===== config.mk =====
export PLATFORM = asap7
export DESIGN_NAME = dds_sweep_seq
export DESIGN_NICKNAME = d
export VERILOG_FILES = /design/src/rtl/dds_pkg.sv /design/src/rtl/dds_dncount.sv /design/src/rtl/dds_sweep_seq.sv
export SDC_FILE = /design/constraint.sdc
export NUM_CORES = 1
export LEC_CHECK = 0
export BUFFER_PORTS_ARGS = -buffer_cell BUFx2_ASAP7_75t_R
export CORE_MARGIN = 3
export CORE_UTILIZATION = 65
export CORNER = TC
export CTS_CLUSTER_SIZE = 28
export DETAILED_ROUTE_END_ITERATION = 16
export GPL_TIMING_DRIVEN = 0
export HOLD_SLACK_MARGIN = 10.0
export PLACE_DENSITY = 0.88
export RECOVER_POWER = 25
export SYNTH_ARGS = -nofsm -noshare
export SYNTH_HDL_FRONTEND = slang
export SYNTH_SLANG_ARGS = --single-unit

===== constraint.sdc =====
# times in ps, capacitances in fF
create_clock -name clk -period 1009 [get_ports clk]
set_input_delay 50.45 -clock clk [delete_from_list [all_inputs] [get_ports clk]]
set_output_delay 50.45 -clock clk [all_outputs]
set_load 0.5 [all_outputs]

===== src/rtl/dds_pkg.sv =====
// Shared definitions for the DDS sweep sequencer: FSM states, half-word
// select encodings and default counter widths.
package dds_pkg;

   localparam int GAP_W_DEF   = 8;
   localparam int DWELL_W_DEF = 16;
   localparam int CNT_W_DEF   = 10;

   // choice output encoding toward the config stage
   localparam logic CHOICE_HI = 1'b1;
   localparam logic CHOICE_LO = 1'b0;

   typedef enum logic [2:0] {
      IDLE   = 3'd0,
      LD_HI  = 3'd1,
      GAP_HI = 3'd2,
      LD_LO  = 3'd3,
      GAP_LO = 3'd4,
      DWELL  = 3'd5,
      FIN    = 3'd6
   } state_t;

endpackage


===== src/rtl/dds_dncount.sv =====
// Loadable down-counter with a zero flag. Load has priority over
// decrement, and decrement saturates at zero.
module dds_dncount #(
   parameter int W = 8
) (
   input  logic         clk,
   input  logic         reset,
   input  logic         load,
   input  logic         en,
   input  logic [W-1:0] value,
   output logic [W-1:0] count,
   output logic         zero
);

   // count register: load wins, otherwise count down toward zero
   always_ff @(posedge clk or negedge reset) begin
      if (!reset)
         count <= '0;
      else if (load)
         count <= value;
      else if (en && (count != '0))
         count <= count - 1'b1;
   end

   assign zero = (count == '0);

endmodule


===== src/rtl/dds_sweep_seq.sv =====
// Frequency-sweep sequencer. Each 32-bit tuning word is sent as a high half
// and then a low half. Each half gets a one-cycle load strobe followed by a
// guard interval. Each point is held for a dwell time before the next word.
module dds_sweep_seq
   import dds_pkg::*;
#(
   parameter int GAP_W   = GAP_W_DEF,
   parameter int DWELL_W = DWELL_W_DEF,
   parameter int CNT_W   = CNT_W_DEF
) (
   input  logic               clk,
   input  logic               reset,
   input  logic               start,
   input  logic               abort,
   input  logic [31:0]        fstart,
   input  logic [31:0]        fstep,
   input  logic [CNT_W-1:0]   npoints,
   input  logic [GAP_W-1:0]   gap,
   input  logic [DWELL_W-1:0] dwell,
   output logic [15:0]        datain,
   output logic               choice,
   output logic               load,
   output logic               busy,
   output logic               point_tick,
   output logic               done
);

   state_t             state;
   logic [31:0]        word;
   logic [31:0]        step_r;
   logic [CNT_W-1:0]   pts;
   logic [GAP_W-1:0]   gap_r;
   logic [DWELL_W-1:0] dwell_r;
   logic               abort_pend;

   logic [31:0]        nxt_word;
   logic [GAP_W-1:0]   g_ld_val;
   logic [DWELL_W-1:0] d_ld_val;
   logic [GAP_W-1:0]   g_count;
   logic [DWELL_W-1:0] d_count;
   logic               g_zero;
   logic               d_zero;
   logic               g_load;
   logic               g_en;
   logic               d_load;
   logic               d_en;

   // Modulo-2^32 step. A downward sweep through zero wraps silently.
   assign nxt_word = word + step_r;

   // Counters are loaded with length-1 and the phase ends on the zero cycle,
   // so a phase lasts max(len,1) cycles. A length of 0 behaves like 1.
   assign g_ld_val = (gap_r   == '0) ? '0 : gap_r   - 1'b1;
   assign d_ld_val = (dwell_r == '0) ? '0 : dwell_r - 1'b1;

   assign g_load = (state == LD_HI) || (state == LD_LO);
   assign g_en   = (state == GAP_HI) || (state == GAP_LO);
   assign d_load = (state == GAP_LO) && g_zero;
   assign d_en   = (state == DWELL);

   dds_dncount #(.W(GAP_W)) u_guard (
      .clk   (clk),
      .reset (reset),
      .load  (g_load),
      .en    (g_en),
      .value (g_ld_val),
      .count (g_count),
      .zero  (g_zero)
   );

   dds_dncount #(.W(DWELL_W)) u_dwell (
      .clk   (clk),
      .reset (reset),
      .load  (d_load),
      .en    (d_en),
      .value (d_ld_val),
      .count (d_count),
      .zero  (d_zero)
   );

   // Sweep FSM. All outputs are registered and change together with the state.
   always_ff @(posedge clk or negedge reset) begin
      if (!reset) begin
         state      <= IDLE;
         word       <= '0;
         step_r     <= '0;
         pts        <= '0;
         gap_r      <= '0;
         dwell_r    <= '0;
         abort_pend <= 1'b0;
         datain     <= '0;
         choice     <= 1'b0;
         load       <= 1'b0;
         busy       <= 1'b0;
         point_tick <= 1'b0;
         done       <= 1'b0;
      end else begin
         load       <= 1'b0;
         point_tick <= 1'b0;
         done       <= 1'b0;
         case (state)
            IDLE: begin
               // abort is ignored here, and start wins over abort
               if (start) begin
                  word       <= fstart;
                  step_r     <= fstep;
                  gap_r      <= gap;
                  dwell_r    <= dwell;
                  pts        <= (npoints == '0) ? CNT_W'(1) : npoints;
                  abort_pend <= 1'b0;
                  datain     <= fstart[31:16];
                  choice     <= CHOICE_HI;
                  load       <= 1'b1;
                  busy       <= 1'b1;
                  state      <= LD_HI;
               end
            end
            LD_HI: state <= GAP_HI;
            GAP_HI: begin
               if (g_zero) begin
                  // An abort here is deferred so the low half still goes out
                  // and the DDS never holds a mixed word.
                  if (abort) abort_pend <= 1'b1;
                  datain     <= word[15:0];
                  choice     <= CHOICE_LO;
                  load       <= 1'b1;
                  point_tick <= 1'b1;
                  state      <= LD_LO;
               end
            end
            LD_LO: state <= GAP_LO;
            GAP_LO: begin
               if (g_zero) begin
                  if (abort || abort_pend) begin
                     done  <= 1'b1;
                     state <= FIN;
                  end else begin
                     state <= DWELL;
                  end
               end
            end
            DWELL: begin
               if (d_zero) begin
                  if (abort || (pts == CNT_W'(1))) begin
                     done  <= 1'b1;
                     state <= FIN;
                  end else begin
                     pts    <= pts - 1'b1;
                     word   <= nxt_word;
                     datain <= nxt_word[31:16];
                     choice <= CHOICE_HI;
                     load   <= 1'b1;
                     state  <= LD_HI;
                  end
               end
            end
            FIN: begin
               busy  <= 1'b0;
               state <= IDLE;
            end
            default: state <= IDLE;
         endcase
      end
   end

endmodule


==> flow_summary.ini, run 1 <==
[timing]
relSlewSlack = 0.1756
hold_violations = 0
setup_viol = 0
worstMarginPinSlew_ps = 263.8
fmax_mhz = 2226
finClkSkew_ps = 7.841
rsz0062_at_grt = no
drv_slew = 0
fin_crit_sh = 0.4453
period_needed_ps = 449.3
final.setup.tns_ps = 0

[finish]
fillCellCount = 972
utilization = 0.8280
most-common-layout-cells = BUFx2 (348), DFFASRHQNx1 (147), TIEHIx1 (147), AO21x1 (133), INVx1 (87)
nNetsFinal = 1691
ff_latch_area_um2 = 55.72
synthToLayoutAreaGrowth_pct = 23.80
final_common_cell = BUFx2
drive_gt1_frac = 0.4360
stdcell_area_um2 = 193.3
num_antenna_cells = 0
final_cells = 1713
multi_input_area_um2 = 91.39

[worst_setup_path]
path_common_cell = AO21x1
cp_max_fo = 6
end_kind = flip-flop
path_cells = NOR2x1 > FAx1 > MAJx2 > OR4x1 > AOI211x1 > AO21x1 > AND3x1 > AO21x1 > OR5x1 > AND5x1 > AOI22x1
criticalPathCategory = flip-flop to flip-flop
arrival_ps = 515
startpoint_type = flip-flop
r2r_slack_ps = 560
cp_slowest_cell = DFFASRHQNx1
cp.required_ps = 1075
max_stage_delay_ps = 74

[min_path]
min_path_type = primary input to flip-flop

[synth]
yosysSeqAreaShare = 0.3568
yosysTopAreaCell = DFFASRHQNx1
yosysWarnings = 1
synthCells = 1134
synthTopCellsByArea = DFFASRHQNx1 (36%), AO21x1 (7.4%), XOR2x2 (4.7%)
synth_area_per_cell_um2 = 0.1377
synthDistinctLibCells = 49
syn_area_um2 = 156.2
synth-seq-cells = 147
async_flop_share = 1.000
synth_top_area_share = 0.3568
ys.flop_type = DFFASRHQNx1

[placed_design]
place_congestion = 0.6669
dpl_cell_area_um2 = 175.6
place_inst = 1516
portBuffers = 122
hpwl_um = 3160

[clock_tree]
clock_latency_ps = 89
holdBufCountCts = 165
clock_path_buffers = 2
cts-buffers-inserted = 17
htree_levels = 4
cts_setup_buffers = 0
cts_tree = done
clkSinkCount = 147
clk_pin_slew_ps = 21
cts_resized = 0
clockRootBuffer = BUFx4

[floorplanning]
initial_core_util = 0.6688
dieArea_um2 = 462.3
io_pins = 123
dieWidth_um = 21.50
placementRows = 56
dieHeight_um = 21.50
core-area_um2 = 233.5

[global_route]
grt_util_m4 = 0.04363
gr-total-overflow = 0
grt_max_degree = 56
grt_pass1_vias = 12070
use_m2 = 0.2319
m3_usage = 0.2303
grt_pass1_wl_um = 6551
grt_util_all_layers = 0.1112
busiest_layer = M2

[power]
ir_drop_mv = 3.404
powerDensity_nw_per_um2 = 7755
p_leak_nw = 138.6

[routing]
antenna_left = 0
viasPerCell = 7.794
drt_pass1_iterations = 4
initialDrtViolationCount = 305
routed_wl_um = 4376
vias = 13350
wl_per_cell_um = 2.555
drc = 0

[run]
cap_violations = 0

[outcome]
outcome = finished clean
-- critical path: cells and delay by family, from the launching register on --
kind / cells / cell delay [ps]
AO/OA/AOI/OAI: 4 / 119
adder cells (fa/ha/maj): 2 / 72
flip-flops: 1 / 74
AND/OR/NAND/NOR: 5 / 157
-- kinds of logic (layout without fill, tap and decap cells) --
| kind of cell | after synthesis | in the layout | synth area share |
|---|---|---|---|
| flops | 147 | 147 | 0.3568 |
| simple gates | 349 | 349 | 0.2077 |
| buf+inv | 155 | 476 | 0.05779 |
| compound gates | 375 | 375 | 0.2709 |
| xor+xnor | 86 | 86 | 0.08841 |
| other cells | 1 | 147 | 0.0002801 |
| fa+ha+maj | 21 | 21 | 0.01811 |
-- where the power goes --
group          total [mW]  internal, mW  switching, mW
combinational       0.938         0.482          0.457
clock               0.169        0.0828         0.0861
sequential          0.392         0.288          0.104
-- state kept, by name, indices dropped and copies added (netlist names), 3 cells and up --
signal and count:
gap_r 8, word 32, pts 10, u_dwell.count 16
step_r 32, dwell_r 16, state 3, datain 16
u_guard.count 8
-- layer usage --
metal,vias to the layer above,part of all wire,routed length [µm]
M6,0,0.00069,3
M4,186,0.17,756
M2,7097,0.28,1222
M1,4749,-,-
M7,-,0,0
M5,6,0.051,222
M3,1313,0.50,2171
-- layout make-up --
class                      count  share of cell area
clock inverter                14             0.01486
tie                          147             0.03326
buffer                        67             0.02669
timing repair buffer         289              0.1091
multi-input combinational    831              0.4727
tap                          112             0.01689
sequential                   147              0.2882
inverter                      88             0.01998
clock buffer                  18             0.01832
-- cells in the mapped netlist, drive strengths merged (6+ instances only) --
cell type  count
DFFASRHQN    147
AO21         137
INV           88
NOR2          76
BUF           67
OA21          65
AND2          53
NAND2         53
AND3          51
XOR2          46
XNOR2         40
OR3           37
OR2           30
OAI21         29
AOI22         28
AOI21         25
AND4          24
OA211         23
MAJ           20
AO221         12
AO32          12
OR4           12
AO22          10
OAI22          9
AND5           7
AO211          6
OA22           6
-- final timing paths --
path | start | to | cells after the start
worst max-delay path | step_r[0]$_DFFE_PN0P_ | word[30]$_DFFE_PN0P_ | 11
worst min-delay path | fstart[22] | word[22]$_DFFE_PN0P_ | 4
worst max register to register | step_r[0]$_DFFE_PN0P_ | word[30]$_DFFE_PN0P_ | 11
worst min register to register | datain[14]$_DFFE_PN0P_ | datain[14]$_DFFE_PN0P_ | 1
max in group asynchronous | reset | dwell_r[0]$_DFFE_PN0P_ | 4
min in group asynchronous | reset | step_r[16]$_DFFE_PN0P_ | 4
-- per-stage QoR --
stage / hold WS (ps) / setup WS, ps / total power [mW]
2_1_floorplan: 29.29 / 601.1 / 1.177
3_3_place_gp: 57.11 / 570.9 / 1.287
3_5_place_dp: 57.63 / 567.3 / 1.302
4_1_cts: 11.54 / 564.1 / 1.481
5_1_grt: 10.15 / 545.4 / 1.537
6_report: 11.24 / 559.7 / 1.499
No activity file was read; power rests on OpenSTA's default activity.
==> run 2: changes to the inputs <==
Settings changed: CORE_UTILIZATION 65 to 60, PLACE_DENSITY 0.88 to 0.82.
Clock period 1009 ps to 440 ps, I/O delays scaled along.
==> flow_summary.ini, run 2 (synthesis results as in run 1) <==
[routing]
vias = 14390
drt_pass1_iterations = 4
routed_wl_um = 4653
antenna_left = 0
wl_per_cell_um = 2.440
initialDrtViolationCount = 378
drc = 0
viasPerCell = 7.547

[clock_tree]
clock_latency_ps = 88
clkSinkCount = 147
cts_tree = done
htree_levels = 4
cts-buffers-inserted = 17
clockRootBuffer = BUFx4
clk_pin_slew_ps = 17
clock_path_buffers = 2

[power]
powerDensity_nw_per_um2 = 17350
ir_drop_mv = 9.543
p_leak_nw = 151.8

[min_path]
min_path_type = primary input to flip-flop

[finish]
utilization = 0.8190
ff_latch_area_um2 = 55.72
stdcell_area_um2 = 206.4
nNetsFinal = 1882
fillCellCount = 1041
multi_input_area_um2 = 91.40
final_common_cell = BUFx2
drive_gt1_frac = 0.4969
most-common-layout-cells = BUFx2 (533), DFFASRHQNx1 (147), TIEHIx1 (147), AO21x1 (132), INVx1 (86)
top_regs = step_r x32, word x32
synthToLayoutAreaGrowth_pct = 32.15
num_antenna_cells = 0

[worst_setup_path]
end_kind = flip-flop
cp.required_ps = 504
arrival_ps = 501
max_stage_delay_ps = 71
criticalPathCategory = flip-flop to flip-flop
cp_max_fo = 6
path_cells = INVx1 > FAx1 > MAJx2 > OR4x1 > AOI211x1 > AO21x2 > AND3x1 > AO21x1 > OR5x1 > AND5x1 > AOI22x1
cp_slowest_cell = DFFASRHQNx1
startpoint_type = flip-flop

[global_route]
grt_util_all_layers = 0.1076
grt_pass1_wl_um = 6737
grt_pass1_vias = 12630
grt_max_degree = 55
gr-total-overflow = 0

[placed_design]
hpwl_um = 3150
portBuffers = 122
dpl_cell_area_um2 = 175.7
place_congestion = 0.6306

[outcome]
outcome = finished clean

[timing]
worstMarginPinSlew_ps = 283.3
period_needed_ps = 436.8
setup_viol = 0
drv_slew = 0
hold_violations = 0
fin_crit_sh = 0.9927
fmax_mhz = 2289
finClkSkew_ps = 7.533
relSlewSlack = 0.1146
final.setup.tns_ps = 0

[run]
cap_violations = 0

[floorplanning]
dieWidth_um = 22.13
initial_core_util = 0.6198
core-area_um2 = 252.0
dieArea_um2 = 489.9
dieHeight_um = 22.13
io_pins = 123
placementRows = 58
run 2: cell count changes in the layout (fill, tap and decap cells not counted), moves of 2 or more:
| cell | delta |
|---|---|
| BUFx3 | +6 |
| INVx3 | +3 |
| CKINVDCx5p33 | -2 |
| BUFx2 | +185 |
run 2: what timing repair did:
action	CTS	global route
gates resized for setup	1	2
hold buffers	311	38
setup endpoints to repair	2	18
pin swaps	0	1
endpoints found under the hold margin	161	38
setup buffers	0	7
run 2: path summary, 6_finish.rpt:
kind,slack [ps],to,start,depth (start not counted)
min,12,step_r[14]$_DFFE_PN0P_,fstep[14],5
max reg2reg,3,word[30]$_DFFE_PN0P_,word[1]$_DFFE_PN0P_,11
min reg2reg,57,datain[14]$_DFFE_PN0P_,datain[14]$_DFFE_PN0P_,1
max in group asynchronous,294,step_r[5]$_DFFE_PN0P_,reset,6
min in group asynchronous,26,step_r[25]$_DFFE_PN0P_,reset,5
max,3,word[30]$_DFFE_PN0P_,word[1]$_DFFE_PN0P_,11
run 2: layout make-up:
type | instances | area share
Inverter | 88 | 0.01879
Sequential cell | 147 | 0.2700
Multi-Input combinational cell | 831 | 0.4429
Tie cell | 147 | 0.03115
Clock inverter | 12 | 0.007982
Tap cell | 116 | 0.01639
Timing Repair Buffer | 480 | 0.1702
Clock buffer | 19 | 0.01752
Buffer | 67 | 0.02515
run 2: stage by stage:
stage | power [mW] | setup WS [ps] | std cells | hold WS (ps)
2_1_floorplan | 2.698 | 32.06 | 1280 | 0.8373
3_3_place_gp | 2.958 | 0.6267 | 1518 | 46.60
3_5_place_dp | 2.982 | -1.765 | 1520 | 43.98
4_1_cts | 3.500 | 4.615 | 1862 | 3.757
5_1_grt | 3.675 | -2.928 | 1907 | 9.945
6_report | 3.580 | 3.199 | 1907 | 12.18
run 2: where the power goes:
group          internal (mW)  leakage (nW)  switching, mW
Combinational           1.22           119           1.10
Clock                  0.185          6.86          0.179
Sequential             0.661          25.8          0.236
run 2: layer usage:
| layer | up-vias | GRT usage | wire length (µm) |
|---|---|---|---|
| M7 | - | 0 | 0 |
| M6 | 0 | 0 | 6 |
| M5 | 4 | 0.02738 | 165 |
| M4 | 178 | 0.04276 | 774 |
| M3 | 1412 | 0.2275 | 2357 |
| M2 | 7668 | 0.2245 | 1349 |
| M1 | 5130 | - | - |
run 2: worst max-delay path, delay by kind of cell (launching register included):
kind            cells  cell delay [ps]
fa+ha+maj           2               72
flops               1               71
buf+inv             1               27
compound gates      4              116
simple gates        4              127
==> run 3: changes to the inputs <==
Settings changed: CELL_PAD_IN_SITES_DETAIL_PLACEMENT from default to 0, CELL_PAD_IN_SITES_GLOBAL_PLACEMENT from default to 2, CORE_UTILIZATION 60 to 41, PLACE_DENSITY 0.82 to default, PLACE_DENSITY_LB_ADDON from default to 0.1.
==> flow_summary.ini, run 3 (synthesis results as in run 1) <==
[routing]
m3_length_um = 2361
m2_length_um = 1785
antenna_left = 0
viasPerCell = 7.019
routed_wl_um = 4749
drc = 0
vias = 13710
wl_m4_um = 400
wl_per_cell_um = 2.432
drt_pass1_iterations = 4
initialDrtViolationCount = 271

[clock_tree]
clockRootBuffer = BUFx4
cts-buffers-inserted = 17
htree_levels = 4
clock_path_buffers = 2
clkSinkCount = 147
cts_tree = done
clock_latency_ps = 89
clk_pin_slew_ps = 17

[timing]
fin_crit_sh = 0.9780
worstMarginPinSlew_ps = 253.9
hold_violations = 0
finClkSkew_ps = 5.603
fin_hold_ws_ps = 15.49
drv_slew = 0
fmax_mhz = 2324
final.setup.tns_ps = 0
setup_viol = 0
period_needed_ps = 430.3
relSlewSlack = 0.2066
rsz0062_at_grt = yes

[finish]
top_regs = step_r x32, word x32
nNetsFinal = 1901
fillCellCount = 2163
synthToLayoutAreaGrowth_pct = 33.22
final_common_cell = BUFx2
most-common-layout-cells = BUFx2 (551), DFFASRHQNx1 (147), TIEHIx1 (147), AO21x1 (132), INVx1 (85)
num_antenna_cells = 0
multi_input_area_um2 = 91.40
final_cells = 1953
drive_gt1_frac = 0.5030
utilization = 0.5583
ff_latch_area_um2 = 55.72

[power]
seqPwrFrac = 0.250
p_sw_mw = 1.493
powerDensity_nw_per_um2 = 17170
power_switching_share = 0.4178
combPwrFrac = 0.650
p_int_mw = 2.080
power.share.clock = 0.100
power.total_mw = 3.573
p_leak_nw = 153.0
ir_drop_mv = 4.656

[global_route]
gr-total-overflow = 0
grt_pass1_wl_um = 6981
grt_pass1_vias = 12300
grt_util_all_layers = 0.08641
grt_max_degree = 52

[worst_setup_path]
path_cells = AND4x1 > AND3x1 > AO21x1 > NOR2x1 > AO21x2 > BUFx2 > BUFx2 > AOI22x1 > BUFx2
crit_buf_inv = 3
cp.required_ps = 509
end_kind = flip-flop
arrival_ps = 499
criticalPathCategory = flip-flop to flip-flop
path_common_cell = BUFx2
startpoint_type = flip-flop
cp_slowest_cell = DFFASRHQNx1
cpLargestDelayFamily = buffers and inverters
max_stage_delay_ps = 77
cp_max_fo = 10

[floorplanning]
io_pins = 123
initial_core_util = 0.4191
dieArea_um2 = 651.1
dieWidth_um = 25.52
placementRows = 71
dieHeight_um = 25.52
core-area_um2 = 372.7

[placed_design]
hpwl_um = 3497
place_inst = 1546
portBuffers = 122
place_congestion = 0.5740

[outcome]
outcome = finished clean

[min_path]
min_path_type = primary input to flip-flop

[run]
cap_violations = 0
[run 3: cell types whose count changed in the layout (fill, tap and decap cells not counted), sizes merged]
cell / change
BUF: +20
CKINVDC: -2
INV: +2
[run 3: layer usage]
layer  vias up  global-route usage  share of wire
M1        5169                   -              -
M7           -                   0              0
M6           0                   0              0
M3         694              0.1792           0.50
M5           2             0.02472          0.042
M4         123             0.02784          0.084
M2        7721              0.1871           0.38
[run 3: power groups by stage]
stage / clock (mW) / sequential [mW] / combinational [mW]
4_1_cts: 0.361 / 0.896 / 2.29
2_1_floorplan: 0 / 0.866 / 1.83
6_report: 0.358 / 0.893 / 2.32
3_3_place_gp: 0 / 0.907 / 2.10
3_5_place_dp: 0 / 0.904 / 2.11
5_1_grt: 0.372 / 0.910 / 2.42
[run 3: area by class of cell]
type                       count  area share
timing repair buffer         499      0.1755
clock inverter                12    0.004765
inverter                      88     0.01871
clock buffer                  20     0.01822
sequential                   147      0.2678
tie                          147     0.03090
multi-input combinational    831      0.4393
buffer                        67     0.02481
tap                          142     0.01990
[run 3: path summary, 6_finish.rpt]
| kind | from | endpoint | slack [ps] | cells after the start |
|---|---|---|---|---|
| max | pts[5]$_DFFE_PN0P_ | word[8]$_DFFE_PN0P_ | 10 | 9 |
| min | start | state[2]$_DFFE_PN0P_ | 15 | 5 |
| max reg2reg | pts[5]$_DFFE_PN0P_ | word[8]$_DFFE_PN0P_ | 10 | 9 |
| min reg2reg | choice$_DFFE_PN0P_ | choice$_DFFE_PN0P_ | 57 | 1 |
| max in group asynchronous | reset | dwell_r[5]$_DFFE_PN0P_ | 167 | 7 |
| min in group asynchronous | reset | step_r[12]$_DFFE_PN0P_ | 29 | 5 |
[run 3: tightest hold or removal path: stages]
cell and delay, ps:
BUFx2 15, BUFx2 20, AO21x1 20, AO21x1 21, AND2x2 21
[run 3: what timing repair did]
action,in CTS,in global routing
endpoints found under the setup margin,3,15
pin swaps,1,1
hold buffers,317,50
gates resized for setup,1,2
setup buffers,3,5
gates cloned,0,0
endpoints found under the hold margin,167,50
[run 3: through the flow]
step | setup WS [ps] | instance area [µm²]
final | 9.697 | 208.1
after global routing | -0.04918 | 208.1
after CTS | 3.426 | 204.7
after global placement | -10.94 | 175.6
after floorplan | 32.06 | 162.6
after detailed placement | -11.24 | 176.5
